--- config.mk ---
export PLATFORM = asap7
export DESIGN_NAME = sseg_mux_n_flat
export DESIGN_NICKNAME = d
export VERILOG_FILES = /design/src/rtl/sseg_pkg.sv /design/src/rtl/sseg_if.sv /design/src/rtl/sseg_hex_decode.sv /design/src/rtl/sseg_mux_n.sv /design/src/flat_wrapper.sv
export SDC_FILE = /design/constraint.sdc
export NUM_CORES = 1
export LEC_CHECK = 0
export ABC_AREA = 1
export BUFFER_PORTS_ARGS = -buffer_cell BUFx3_ASAP7_75t_R
export CORE_UTILIZATION = 50
export CORNER = WC
export DETAILED_ROUTE_END_ITERATION = 6
export HOLD_SLACK_MARGIN = 5.0
export PLACE_DENSITY = 0.72
export SLEW_MARGIN = 5
export SYNTH_ARGS = -nofsm -noshare
export SYNTH_HDL_FRONTEND = slang
export SYNTH_HIERARCHICAL = 1
export SYNTH_MINIMUM_KEEP_SIZE = 0
export SYNTH_SLANG_ARGS = --single-unit
--- constraint.sdc ---
# times in ps, capacitances in fF
create_clock -name clk -period 610 [get_ports clk]
set_input_delay 91.5 -clock clk [delete_from_list [all_inputs] [get_ports clk]]
set_output_delay 91.5 -clock clk [all_outputs]
set_load 0.5 [all_outputs]
--- src/rtl/sseg_pkg.sv ---
`default_nettype none
// ============================================================================
// Module   : sseg_pkg
// Purpose  : Shared constants and helpers for the multiplexed seven-segment
//            driver. Holds the hex-to-segment table (common-anode, active-low,
//            bit0..6 = a..g, bit7 = dp) and the all-off pattern.
// Ports    : none (package)
// Revision : 1.0 - initial release
// ============================================================================
package sseg_pkg;

    localparam logic [7:0] SEG_BLANK = 8'hFF;

    // Indexed by nibble value; entry 0 sits in the low byte.
    localparam logic [15:0][7:0] SEG_TABLE = {
        8'h8E, 8'h86, 8'hA1, 8'hC6, 8'h83, 8'h88, 8'h90, 8'h80,
        8'hF8, 8'h82, 8'h92, 8'h99, 8'hB0, 8'hA4, 8'hF9, 8'hC0
    };

    function automatic logic [7:0] hex2seg(input logic [3:0] nibble);
        return SEG_TABLE[nibble];
    endfunction

endpackage
`default_nettype wire

--- src/rtl/sseg_if.sv ---
`default_nettype none
// ============================================================================
// Module   : sseg_if
// Purpose  : Bundle between board display logic (master) and the segment
//            driver (slave).
// Signals  : display_data  4*DIGITS  hex nibbles, nibble i -> digit i
//            dp            DIGITS    decimal points (1 = lit)
//            digit_en      DIGITS    per-digit enable (0 = blank)
//            lz_blank      1         leading-zero suppression enable
//            brightness    BRIGHT_W  PWM duty, all-ones = 100%
//            sseg          8         active-low segments, bit7 = dp
//            an            DIGITS    active-low anodes
//            frame_start   1         pulse on first cycle of digit 0
// Revision : 1.0 - initial release
// ============================================================================
interface sseg_if #(
    parameter int DIGITS   = 8,
    parameter int BRIGHT_W = 4
);
    logic [4*DIGITS-1:0] display_data;
    logic [DIGITS-1:0]   dp;
    logic [DIGITS-1:0]   digit_en;
    logic                lz_blank;
    logic [BRIGHT_W-1:0] brightness;
    logic [7:0]          sseg;
    logic [DIGITS-1:0]   an;
    logic                frame_start;

    modport master (
        output display_data, dp, digit_en, lz_blank, brightness,
        input  sseg, an, frame_start
    );

    modport slave (
        input  display_data, dp, digit_en, lz_blank, brightness,
        output sseg, an, frame_start
    );
endinterface
`default_nettype wire

--- src/rtl/sseg_hex_decode.sv ---
`default_nettype none
// ============================================================================
// Module   : sseg_hex_decode
// Purpose  : Combinational nibble + decimal point -> active-low segment
//            pattern for a common-anode digit.
// Ports    : nibble_i  4  hex value
//            dp_i      1  decimal point request (1 = lit)
//            seg_o     8  active-low pattern, bit7 = dp
// Revision : 1.0 - initial release
// ============================================================================
module sseg_hex_decode
    import sseg_pkg::*;
(
    input  logic [3:0] nibble_i,
    input  logic       dp_i,
    output logic [7:0] seg_o
);
    logic [7:0] base_w;

    assign base_w = hex2seg(nibble_i);
    assign seg_o  = {base_w[7] & ~dp_i, base_w[6:0]};
endmodule
`default_nettype wire

--- src/rtl/sseg_mux_n.sv ---
`default_nettype none
// ============================================================================
// Module   : sseg_mux_n
// Purpose  : Time-multiplexed driver for DIGITS common-anode digits with
//            per-digit dp/enable, leading-zero blanking, PWM brightness and
//            frame-synchronous latching of the display inputs.
// Ports    : clk    1  system clock
//            clear  1  synchronous active-high reset
//            bus    sseg_if.slave (display inputs in, sseg/an/frame_start out)
// Revision : 1.0 - initial release
// ============================================================================
module sseg_mux_n
    import sseg_pkg::*;
#(
    parameter int DIGITS    = 8,
    parameter int REFRESH_W = 17,
    parameter int BRIGHT_W  = 4
) (
    input  logic   clk,
    input  logic   clear,
    sseg_if.slave  bus
);
    localparam int IDX_W = (DIGITS > 1) ? $clog2(DIGITS) : 1;

    logic [REFRESH_W-1:0] cnt_q;
    logic [IDX_W-1:0]     idx_q, idx_d;

    // Shadow copies: the frame being shown never sees mid-frame input edits.
    logic [4*DIGITS-1:0]  data_sh_q;
    logic [DIGITS-1:0]    dp_sh_q;
    logic [DIGITS-1:0]    en_sh_q;
    logic                 lz_sh_q;

    logic [7:0]           sseg_q, sseg_d;
    logic [DIGITS-1:0]    an_q, an_d;
    logic                 fs_q, fs_d;

    logic                 cnt_wrap;
    logic                 last_digit;
    logic                 frame_wrap;
    logic [3:0]           cur_nib;
    logic [7:0]           dec_seg;
    logic [DIGITS-1:0]    lz_zero;
    logic                 zero_run;
    logic                 pwm_on;
    logic                 blank;

    assign cnt_wrap   = &cnt_q;
    assign last_digit = (idx_q == IDX_W'(DIGITS - 1));
    assign frame_wrap = cnt_wrap & last_digit;

    always_comb begin
        idx_d = idx_q;
        if (cnt_wrap) begin
            idx_d = last_digit ? '0 : idx_q + 1'b1;
        end
    end

    assign cur_nib = data_sh_q[{idx_q, 2'b00} +: 4];

    // lz_zero[i] = nibble i and every nibble above it are zero.
    always_comb begin
        lz_zero  = '0;
        zero_run = 1'b1;
        for (int i = DIGITS - 1; i >= 0; i--) begin
            zero_run   = zero_run & (data_sh_q[4*i +: 4] == 4'h0);
            lz_zero[i] = zero_run;
        end
    end

    // Top BRIGHT_W bits of the dwell counter act as the PWM phase.
    assign pwm_on = (cnt_q[REFRESH_W-1 -: BRIGHT_W] <= bus.brightness);

    assign blank = ~en_sh_q[idx_q]
                 | (lz_sh_q & lz_zero[idx_q] & (idx_q != '0))
                 | ~pwm_on;

    sseg_hex_decode u_decode (
        .nibble_i (cur_nib),
        .dp_i     (dp_sh_q[idx_q]),
        .seg_o    (dec_seg)
    );

    always_comb begin
        sseg_d = SEG_BLANK;
        an_d   = '1;
        fs_d   = (cnt_q == '0) && (idx_q == '0);
        if (!blank) begin
            sseg_d = dec_seg;
            an_d   = ~(DIGITS'(1) << idx_q);
        end
    end

    always_ff @(posedge clk) begin
        if (clear) begin
            cnt_q     <= '0;
            idx_q     <= '0;
            sseg_q    <= SEG_BLANK;
            an_q      <= '1;
            fs_q      <= 1'b0;
            data_sh_q <= bus.display_data;
            dp_sh_q   <= bus.dp;
            en_sh_q   <= bus.digit_en;
            lz_sh_q   <= bus.lz_blank;
        end else begin
            cnt_q  <= cnt_q + 1'b1;
            idx_q  <= idx_d;
            sseg_q <= sseg_d;
            an_q   <= an_d;
            fs_q   <= fs_d;
            if (frame_wrap) begin
                data_sh_q <= bus.display_data;
                dp_sh_q   <= bus.dp;
                en_sh_q   <= bus.digit_en;
                lz_sh_q   <= bus.lz_blank;
            end
        end
    end

    assign bus.sseg        = sseg_q;
    assign bus.an          = an_q;
    assign bus.frame_start = fs_q;
endmodule
`default_nettype wire

--- src/flat_wrapper.sv ---
// flat-port wrapper written by rule: the top's interface ports become plain ports
module sseg_mux_n_flat import sseg_pkg::*;
#(
    parameter int DIGITS    = 8,
    parameter int REFRESH_W = 17,
    parameter int BRIGHT_W  = 4
)
  (clk, clear, bus_display_data, bus_dp, bus_digit_en, bus_lz_blank, bus_brightness, bus_sseg, bus_an, bus_frame_start);
  sseg_if #(.DIGITS(DIGITS), .BRIGHT_W(BRIGHT_W)) bus_i ();
  input  logic clk;
  input  logic clear;
  input wire logic [$bits(bus_i.display_data)-1:0] bus_display_data;
  input wire logic [$bits(bus_i.dp)-1:0] bus_dp;
  input wire logic [$bits(bus_i.digit_en)-1:0] bus_digit_en;
  input wire logic [$bits(bus_i.lz_blank)-1:0] bus_lz_blank;
  input wire logic [$bits(bus_i.brightness)-1:0] bus_brightness;
  output wire logic [$bits(bus_i.sseg)-1:0] bus_sseg;
  output wire logic [$bits(bus_i.an)-1:0] bus_an;
  output wire logic [$bits(bus_i.frame_start)-1:0] bus_frame_start;
  assign bus_i.display_data = bus_display_data;
  assign bus_i.dp = bus_dp;
  assign bus_i.digit_en = bus_digit_en;
  assign bus_i.lz_blank = bus_lz_blank;
  assign bus_i.brightness = bus_brightness;
  assign bus_sseg = bus_i.sseg;
  assign bus_an = bus_i.an;
  assign bus_frame_start = bus_i.frame_start;
  sseg_mux_n #(.DIGITS(DIGITS), .REFRESH_W(REFRESH_W), .BRIGHT_W(BRIGHT_W)) u_core (.clk(clk), .clear(clear), .bus(bus_i));
endmodule
==> summary.txt, run 1 <==
Status
  – Status: finished clean

Global routing
  – Global route total overflow: 0
  – Pin count of the biggest net entering global routing: 50
  – Total GRT Usage: 7.406%
  – Vias in the first global route: 4460
  – First-pass GRT wire length: 1996 µm

Hold path
  – Worst hold path startpoint: clear
  – Tightest Hold Check Type: primary input to flop

Die
  – Initial Util: 50.92%
  – Cell row count: 45
  – I/O Pins: 72
  – Die W: 14.32 µm
  – Die Area: 204.9 µm²
  – Die height: 14.32 µm
  – Core ar.: 148.9 µm²

Route
  – WL M4: 70 µm
  – Vias after detailed routing: 4508
  – Avg Vias per Cell: 6.340
  – Routed Antenna Nets: 0
  – Routed WL: 1163 µm
  – DR WL/cell: 1.636 µm
  – M3 routed WL: 556 µm
  – Detailed Route Iter0 Violations: 90
  – Final routed DRC violation total: 0
  – First-pass DRT Iterations: 4
  – DRT M2 WL: 486 µm
  – Top layer reached by signal wires: M5

Timing
  – F_max: 1712 MHz
  – RSZ-0062 raised after global routing: false
  – Fin. Hold Viols: 0
  – Crit path time final: 584.0 ps
  – Final period util: 95.74%
  – Setup_tns: 0 ps
  – Worst slew margin: 32.11%
  – Worst slew pin tran: 217.3 ps
  – Setup Viol. Count Final: 0
  – Final Slew Violations: 0
  – Clock skew: 6.202 ps

Synthesis
  – Top cells by count, synth: INVx1 (91), DFFHQNx1 (86), NAND3x1 (69)
  – Syn_area_per_cell: 0.1362 µm²
  – Area share of the largest cell type after synthesis: 33.06%
  – Largest family of logic cells by synthesized area: simple AND/OR/NAND/NOR gates
  – Flops & latches, synth: 86
  – Main flop type after synthesis: DFFHQNx1
  – Synth Net Count: 612
  – Post-Syn Instances: 557
  – Compound-Gate Fraction of Synth Area: 19.40%
  – Mapped Area: 75.85 µm²
  – Sequential area share after synthesis: 33.06%
  – Ys async rst share: 0%
  – Yosys top cell by area: DFFHQNx1
  – Adder-Cell Fraction of Synth Area: 0%
  – Xor and xnor area share after synthesis: 0.2115%
  – YS warnings: 34
  – Simple-gate portion of the synthesized area: 36.22%
  – Most instantiated library cell after synthesis: INVx1
  – Synth area leaders: DFFHQNx1 (33%), NAND3x1 (15%), NAND2x2 (9.8%), OAI21x1 (9.5%), INVx1 (5.2%)
  – Library cells used by synthesis: 32

Power
  – Worst VDD drop: 1432 µV
  – Power Density: 3830 nW/µm²
  – Pleak: 891.6 nW

Clock tree
  – Root Driver: BUFx4
  – CTS tree: built
  – H-tree depth: 3
  – Num Clock Sinks: 86
  – Post-CTS Setup Inserts: 0
  – TritonCTS Buffers: 9
  – # resized after CTS: 0
  – CTS clock-pin slew for the worst setup and hold paths: 39 ps
  – Clock Latency Late Sink: 96 ps
  – Hold buffers post-CTS: 0
  – CTS Buffer Depth: 2

Job
  – Max cap viols: 0

Setup path
  – Crit-path max FO: 10
  – Worst setup EP type: flop
  – CP startpoint kind: flop
  – CP required: 680 ps
  – Worst flop-to-flop path startpoint: u_core/idx_q[0]$_SDFFE_PP0P_
  – Worst EP arrival: 654 ps
  – CP startpoint: u_core/idx_q[0]$_SDFFE_PP0P_
  – Critical path start-end classification: flop to flop

Cells and area
  – Ratio of cells with drive above 1 in the final layout: 30.92%
  – Util after Layout: 56.73%
  – FILL cells: 760
  – Diodes inserted: 0
  – Total Nets Final: 672
  – Layout Area Growth over Synthesis: 11.40%

Place
  – Dpl hpwl: 924.2 µm
  – Placer Congestion: 0.5346
  – # port buffers: 71
==> per-layer routing <==
layer	GRT usage, %	vias up
M7	0	-
M6	0	0
M5	2.929	0
M4	2.734	46
M3	14.03	156
M2	16.56	2369
M1	-	1937
==> registers in the layout, indices dropped and copies added (netlist names) <==
name / flops
u_core/bus.sseg: 8
u_core/bus.an: 8
u_core/dp_sh_q: 8
u_core/bus.frame_start: 1
u_core/idx_q: 3
u_core/data_sh_q: 32
u_core/lz_sh_q: 1
u_core/cnt_q: 17
u_core/en_sh_q: 8
==> per-stage QoR <==
stage / hold slack [ps] / area (µm²) / worst slack (ps) / cells / power, W
global route: 7.917 / 84.49 / 0.5060 / 711 / 0.0003337
global placement: 86.51 / 82.32 / 42.37 / 696 / 0.0002327
finish: 15.93 / 84.49 / 25.97 / 711 / 0.0003236
CTS: 12.58 / 84.48 / 13.50 / 711 / 0.0003259
floorplan: 81.31 / 75.85 / 90.16 / 557 / 0.0002220
detailed placement: 87.51 / 82.32 / 24.87 / 696 / 0.0002338
==> final cells by class <==
| cell class | count | area, µm² | share of cell area [%] |
|---|---|---|---|
| Clock buffer | 12 | 1.910 | 2.261 |
| Clock inverter | 3 | 0.2479 | 0.2934 |
| Inverter | 97 | 4.447 | 5.263 |
| Multi-Input combinational cell | 336 | 42.34 | 50.11 |
| Sequential cell | 86 | 25.09 | 29.70 |
| Tap cell | 90 | 2.624 | 3.106 |
| Timing Repair Buffer | 87 | 7.829 | 9.267 |
==> placed cells by master, fill, tap and decap left out, drive strengths merged, types with 11 or more instances in the layout <==
cell type / synthesis / routed
OA21: 15 / 15
INV: 97 / 100
NAND2: 74 / 74
NAND3: 71 / 71
DFFHQN: 86 / 86
AO22: 20 / 20
BUF: 38 / 99
NOR2: 20 / 20
AO21: 11 / 11
OAI21: 62 / 62
AND3: 18 / 18
==> worst max-delay path: stages (launching register included) <==
cell and delay (ps):
DFFHQNx2 129, INVx1 48, NOR2x1 49, AO22x1 57, AO221x1 46, AO21x1 80, OAI21x1 51, NAND3x1 29
NAND2x1 25, INVx1 17, NAND3x1 24
==> worst paths after layout <==
kind                                                      end  slack (ps)  cells past startpoint
worst min register to register     u_core/cnt_q[9]$_SDFF_PP0_          87                      1
worst max register to register  u_core/bus.sseg[0]$_SDFF_PP1_          26                     10
worst max-delay path            u_core/bus.sseg[0]$_SDFF_PP1_          26                     10
worst min-delay path             u_core/idx_q[2]$_SDFFE_PP0P_          16                      2
==> kinds of logic after synthesis <==
family / after synthesis
AOI/OAI and AO/OA: 126
and+or+nand+nor: 209
DFF: 86
buffers and inverters: 135
xor gates and xnor gates: 1
==> power breakdown <==
part            total, W  internal (W)  switching (W)
clock          0.0000957     0.0000507      0.0000449
combinational  0.0000772     0.0000330      0.0000436
sequential      0.000151      0.000146     0.00000454
Power figures use the tool's default switching activity.
==> inputs of run 2 (changes only) <==
- CTS_BUF_LIST: default -> BUFx2_ASAP7_75t_R
==> run 2 against run 1 <==
Compared with the run above: utilization grew 1.7 points; clock-buffer cell count shrank 3; routed wire length grew 3.2%; critical path depth grew 1; die area is the same; first-iteration DRC count grew 1.1%; power shrank 9.6%; clock skew grew 3.9 ps; critical path type unchanged; critical endpoint is now u_core/bus.sseg[1]$_SDFF_PP1_; largest power group unchanged.
==> summary.txt, run 2 (synthesis results as in run 1) <==
Status
  – Status: finished clean

Hold path
  – Worst Hold Path Cells: 3
  – Worst min-delay path endpoint: u_core/data_sh_q[4]$_DFFE_PP_
  – Worst hold path startpoint: bus_display_data[4]
  – Tightest Hold Check Type: primary input to flop

Die
  – Die Area: 204.9 µm²
  – Die height: 14.32 µm
  – Core ar.: 148.9 µm²
  – Initial Util: 50.92%
  – Die W: 14.32 µm
  – Cell row count: 45
  – I/O Pins: 72

Cells and area
  – Sequential cell area: 25.09 µm²
  – Most frequent cells in the layout: INVx1 (91), DFFHQNx1 (85), BUFx3 (73), NAND3x1 (69)
  – Non-filler cells, final: 758
  – Layout Area Growth over Synthesis: 14.67%
  – FILL cells: 730
  – Diodes inserted: 0
  – Largest regs: u_core/data_sh_q (32), u_core/cnt_q (17)
  – Area of the multi-input gates: 42.34 µm²
  – Util after Layout: 58.39%
  – Total Nets Final: 719
  – Largest Register: u_core/data_sh_q
  – Ratio of cells with drive above 1 in the final layout: 35.78%
  – Largest register FFs: 32
  – Commonest non-fill, non-tap cell in the layout: INVx1

Setup path
  – Worst r2r dst: u_core/bus.sseg[1]$_SDFF_PP1_
  – Worst setup EP type: flop
  – Worst flop-to-flop path startpoint: u_core/idx_q[1]$_SDFFE_PP0P_
  – CP startpoint kind: flop
  – FF-to-FF setup slack: 20 ps
  – Critical path start-end classification: flop to flop
  – Worst EP arrival: 668 ps
  – Crit-path max FO: 13
  – CP required: 688 ps
  – FF-to-FF path depth: 11

Power
  – Pleak: 915.7 nW
  – Worst VDD drop: 1070 µV
  – Power Density: 3364 nW/µm²

Route
  – First-pass DRT Iterations: 4
  – Avg Vias per Cell: 6.277
  – Final routed DRC violation total: 0
  – Vias after detailed routing: 4758
  – DR WL/cell: 1.583 µm
  – Routed Antenna Nets: 0
  – Routed WL: 1200 µm
  – Detailed Route Iter0 Violations: 91

Timing
  – Fin. Hold Viols: 0
  – Final Slew Violations: 0
  – Worst slew pin tran: 214.7 ps
  – Crit path time final: 590.5 ps
  – F_max: 1694 MHz
  – Worst slew margin: 32.91%
  – Setup_tns: 0 ps
  – RSZ-0062 raised after global routing: false
  – Final period util: 96.80%
  – Clock skew: 10.15 ps
  – Setup Viol. Count Final: 0

Clock tree
  – H-tree depth: 3
  – CTS clock-pin slew for the worst setup and hold paths: 64 ps
  – TritonCTS Buffers: 9
  – Clock Latency Late Sink: 105 ps
  – CTS Buffer Depth: 2
  – Num Clock Sinks: 86
  – Root Driver: BUFx2
  – CTS tree: built

Place
  – Placed cells: 696
  – Placer Congestion: 0.5346
  – # port buffers: 71
  – Dpl hpwl: 924.2 µm

Global routing
  – Global route total overflow: 0
  – Vias in the first global route: 4450
  – First-pass GRT wire length: 1997 µm
  – Pin count of the biggest net entering global routing: 50
  – Total GRT Usage: 7.380%

Job
  – Max cap viols: 0
## run 2: cell types whose count changed in the layout (fill, tap and decap cells not counted), sizes merged
cell | before | now
INV | 100 | 103
BUF | 99 | 143
## run 2: what timing repair did
action | in CTS | in global routing
setup buffers | 0 | 2
endpoints found under the setup margin | 0 | 6
hold buffers | 3 | 42
resized for setup | 0 | 1
endpoints found under the hold margin | 4 | 42
## run 2: worst max path at each step
stage                                             from                       endpoint  slack (ps)  depth (start not counted)
final                     u_core/idx_q[1]$_SDFFE_PP0P_  u_core/bus.sseg[1]$_SDFF_PP1_          20                         11
after detailed placement  u_core/idx_q[0]$_SDFFE_PP0P_  u_core/bus.sseg[1]$_SDFF_PP1_          25                         11
after global placement    u_core/idx_q[0]$_SDFFE_PP0P_  u_core/bus.sseg[3]$_SDFF_PP1_          42                         10
after floorplan           u_core/idx_q[0]$_SDFFE_PP0P_  u_core/bus.sseg[0]$_SDFF_PP1_          90                         13
after CTS                 u_core/idx_q[0]$_SDFFE_PP0P_  u_core/bus.sseg[1]$_SDFF_PP1_           6                         11
after global routing      u_core/idx_q[1]$_SDFFE_PP0P_  u_core/bus.sseg[1]$_SDFF_PP1_           4                         11
## run 2: stage by stage
| step | cell area [µm²] | hold slack (ps) | worst slack (ps) | total power, W |
|---|---|---|---|---|
| 3_5_place_dp | 82.32 | 87.51 | 24.87 | 0.0002338 |
| 5_1_grt | 86.97 | 5.598 | 3.611 | 0.0003031 |
| 2_1_floorplan | 75.85 | 81.31 | 90.16 | 0.0002220 |
| 6_report | 86.97 | 17.02 | 19.52 | 0.0002926 |
| 4_1_cts | 83.67 | 5.343 | 6.286 | 0.0002908 |
| 3_3_place_gp | 82.32 | 86.51 | 42.37 | 0.0002327 |
## run 2: power breakdown
group | switching, W | internal (W) | leakage, nW
clock | 0.0000452 | 0.0000156 | 15.9
sequential | 0.00000455 | 0.000146 | 255
combinational | 0.0000447 | 0.0000358 | 645
## run 2: layer usage
layer / wire, µm / track usage [%] / part of all wire, %
M5: 54 / 3.109 / 4.5
M2: 498 / 16.73 / 42
M4: 69 / 2.314 / 5.8
M6: 0 / 0 / 0
M7: 0 / 0 / 0
M3: 578 / 13.97 / 48
## run 2: critical path, stage by stage, from the launching register on
cell	delay [ps]
DFFHQNx1	133
INVx2	28
NOR2x1	65
AO22x1	53
OA21x2	33
AO21x1	83
NOR2x2	50
NOR2x1	30
INVx1	20
OAI22x1	21
INVx1	19
NAND3x1	25
## run 2: layout make-up
class / instances / share of cell area [%]
clock buffers: 9 / 0.7544
clock inverters: 6 / 0.5532
inverters: 97 / 5.113
multi-input cells: 336 / 48.68
flip-flops and latches: 86 / 28.85
well taps: 90 / 3.018
repair buffers: 134 / 13.03
==> inputs of run 3 (changes only) <==
- ABC_AREA: 1 -> default
- PLACE_DENSITY: 0.72 -> 0.73
==> run 3 against run 2 <==
Compared with the run above: combinational power fell by 45%; first-iteration DRC count rose by 15%; routed wire length fell by 13%.
==> summary.txt, run 3 <==
Setup path
  – FF-to-FF path depth: 10
  – CP cell instances: BUFx6f > NAND2x1 > OA222x2 > NOR2x1 > AO21x1 > INVx2 > NAND2x1 > AND3x1 > OR3x1 > OR3x1
  – CP startpoint kind: flop
  – Worst setup EP type: flop
  – CP required: 703 ps
  – Worst r2r dst: u_core/bus.sseg[0]$_SDFF_PP1_
  – Critical path start-end classification: flop to flop
  – Worst flop-to-flop path startpoint: u_core/idx_q[1]$_SDFFE_PP0P_
  – Slowest-stage cell, CP: DFFHQNx1
  – Worst EP arrival: 674 ps
  – FF-to-FF setup slack: 29 ps
  – Crit-path max cell delay: 109 ps
  – Crit-path max FO: 17

Clock tree
  – CTS tree: built
  – CTS Buffer Depth: 2
  – Num Clock Sinks: 86
  – Root Driver: BUFx2
  – Clock Latency Late Sink: 99 ps
  – CTS clock-pin slew for the worst setup and hold paths: 60 ps
  – H-tree depth: 3
  – TritonCTS Buffers: 9

Timing
  – Worst slew margin: 47.61%
  – Final Slew Violations: 0
  – Final period util: 95.18%
  – Setup_tns: 0 ps
  – RSZ-0062 raised after global routing: false
  – Crit path time final: 580.6 ps
  – Fin. Hold Viols: 0
  – Worst slew pin tran: 167.7 ps
  – Clock skew: 10.78 ps
  – Setup Viol. Count Final: 0
  – F_max: 1722 MHz

Synthesis
  – Post-Syn Instances: 435
  – Main flop type after synthesis: DFFHQNx1
  – Syn_area_per_cell: 0.1329 µm²
  – Mapped Area: 57.80 µm²
  – Flops & latches, synth: 86
  – Area share of the largest cell type after synthesis: 43.39%
  – Ys async rst share: 0%
  – Sequential area share after synthesis: 43.39%
  – Top cells by count, synth: DFFHQNx1 (86), AO21x1 (69), NOR2x1 (55)
  – Library cells used by synthesis: 37
  – YS warnings: 34
  – Most instantiated library cell after synthesis: DFFHQNx1
  – Yosys top cell by area: DFFHQNx1
  – Synth area leaders: DFFHQNx1 (43%), AO21x1 (10%), NOR2x1 (8.3%), AND2x2 (3.2%), OR3x1 (3.0%)
  – Synth Net Count: 490

Place
  – Placed cells: 564
  – Dpl hpwl: 765.8 µm
  – Placer Congestion: 0.5379
  – Area after DPL: 64.09 µm²
  – # port buffers: 71

Cells and area
  – Diodes inserted: 0
  – Largest register FFs: 32
  – Total Nets Final: 602
  – Largest Register: u_core/data_sh_q
  – Layout Area Growth over Synthesis: 19.15%
  – FILL cells: 575
  – Ratio of cells with drive above 1 in the final layout: 37.39%
  – Commonest non-fill, non-tap cell in the layout: DFFHQNx1
  – Non-filler cells, final: 629
  – Largest regs: u_core/data_sh_q (32), u_core/cnt_q (17)
  – Most frequent cells in the layout: DFFHQNx1 (85), BUFx3 (72), BUFx2 (69), AO21x1 (69), NOR2x1 (55)
  – Design area: 68.86 µm²

Route
  – DR WL/cell: 1.669 µm
  – Routed WL: 1050 µm
  – WL M4: 92 µm
  – M3 routed WL: 466 µm
  – First-pass DRT Iterations: 4
  – Routed Antenna Nets: 0
  – Vias after detailed routing: 4111
  – Final routed DRC violation total: 0
  – Detailed Route Iter0 Violations: 105
  – DRT M2 WL: 450 µm
  – Avg Vias per Cell: 6.536

Hold path
  – Tightest Hold Check Type: primary input to flop
  – Worst Hold Path Cells: 2
  – Worst hold path startpoint: bus_display_data[8]
  – Worst min-delay path endpoint: u_core/data_sh_q[8]$_DFFE_PP_

Die
  – Initial Util: 51.33%
  – Cell row count: 39
  – Core ar.: 112.6 µm²
  – Die W: 12.75 µm
  – Die height: 12.75 µm
  – Die Area: 162.6 µm²
  – I/O Pins: 72

Power
  – Pleak: 825.5 nW
  – Worst VDD drop: 1590 µV
  – Power Density: 3619 nW/µm²

Global routing
  – Vias in the first global route: 3686
  – First-pass GRT wire length: 1699 µm
  – Pin count of the biggest net entering global routing: 64
  – Total GRT Usage: 7.895%
  – Global route total overflow: 0

Status
  – Status: finished clean

Job
  – Max cap viols: 0
-- run 3: cell types whose count changed in the layout (fill, tap and decap cells not counted), moves of 7 or more --
cell	previous run	this run
OR3x1	6	20
NAND2x2	51	0
AO22x1	20	0
OA21x2	15	5
INVx1	91	27
OR4x1	0	9
OAI21x1	62	13
AOI21x1	9	2
NOR2x1	15	55
BUFx2	62	69
AO21x1	11	69
AND2x2	6	21
NAND3x1	69	0
-- run 3: power by group --
group          internal [W]  switching [W]  total [W]  leakage, nW
Clock             0.0000175      0.0000400  0.0000575         14.0
Sequential         0.000139     0.00000756   0.000147          258
Combinational     0.0000270      0.0000169  0.0000445          554
Total              0.000184      0.0000645   0.000249          825
-- run 3: logic make-up after synthesis --
group | synth area share (%)
flops | 43.39
xor+xnor | 1.387
simple gates | 27.27
compound gates | 20.16
buf+inv | 7.795
-- run 3: area by class of cell --
| cell class | instances | area [µm²] | area share (%) |
|---|---|---|---|
| clock buffer | 13 | 0.9477 | 1.376 |
| sequential | 86 | 25.09 | 36.44 |
| clock inverter | 2 | 0.1312 | 0.1906 |
| inverter | 32 | 1.531 | 2.223 |
| tap | 78 | 2.274 | 3.303 |
| multi-input combinational | 288 | 28.21 | 40.97 |
| timing repair buffer | 130 | 10.67 | 15.50 |
-- run 3: metrics by stage --
stage / hold WS [ps] / total power [W] / setup slack (ps) / util [%]
after floorplan: 97.53 / 0.0001830 / 64.55 / -
after global placement: 100.9 / 0.0001923 / 43.93 / 56.93
after detailed placement: 102.7 / 0.0001926 / 26.97 / 56.93
after CTS: 8.151 / 0.0002460 / 13.26 / 57.89
after global routing: 7.115 / 0.0002573 / 11.09 / 61.16
final: 19.50 / 0.0002492 / 29.43 / 61.16
-- run 3: per-layer routing --
metal | share of wire, % | GRT usage, %
M7 | 0 | 0
M6 | 0 | 0
M5 | 3.9 | 3.311
M4 | 8.8 | 2.623
M3 | 44 | 13.42
M2 | 43 | 19.87
-- run 3: how the worst max path moves through the flow --
stage,from,end,depth (start not counted)
2_1_floorplan,u_core/idx_q[1]$_SDFFE_PP0P_,u_core/bus.sseg[3]$_SDFF_PP1_,11
3_3_place_gp,u_core/idx_q[1]$_SDFFE_PP0P_,u_core/bus.sseg[0]$_SDFF_PP1_,10
3_5_place_dp,u_core/idx_q[1]$_SDFFE_PP0P_,u_core/bus.sseg[0]$_SDFF_PP1_,10
4_1_cts,u_core/idx_q[1]$_SDFFE_PP0P_,u_core/bus.sseg[0]$_SDFF_PP1_,10
5_1_grt,u_core/idx_q[1]$_SDFFE_PP0P_,u_core/bus.sseg[0]$_SDFF_PP1_,10
6_report,u_core/idx_q[1]$_SDFFE_PP0P_,u_core/bus.sseg[0]$_SDFF_PP1_,10
-- run 3: critical path, delay by kind of cell (launching register included) --
kind / cells / cell delay [ps]
compound gates: 2 / 150
buf+inv: 2 / 90
flops: 1 / 109
simple gates: 6 / 222
-- run 3: what timing repair did --
action,CTS,global route
hold buffers,0,48
gates resized for setup,0,2
setup endpoints to repair,0,2
hold endpoints to repair,0,48
setup buffers,0,2
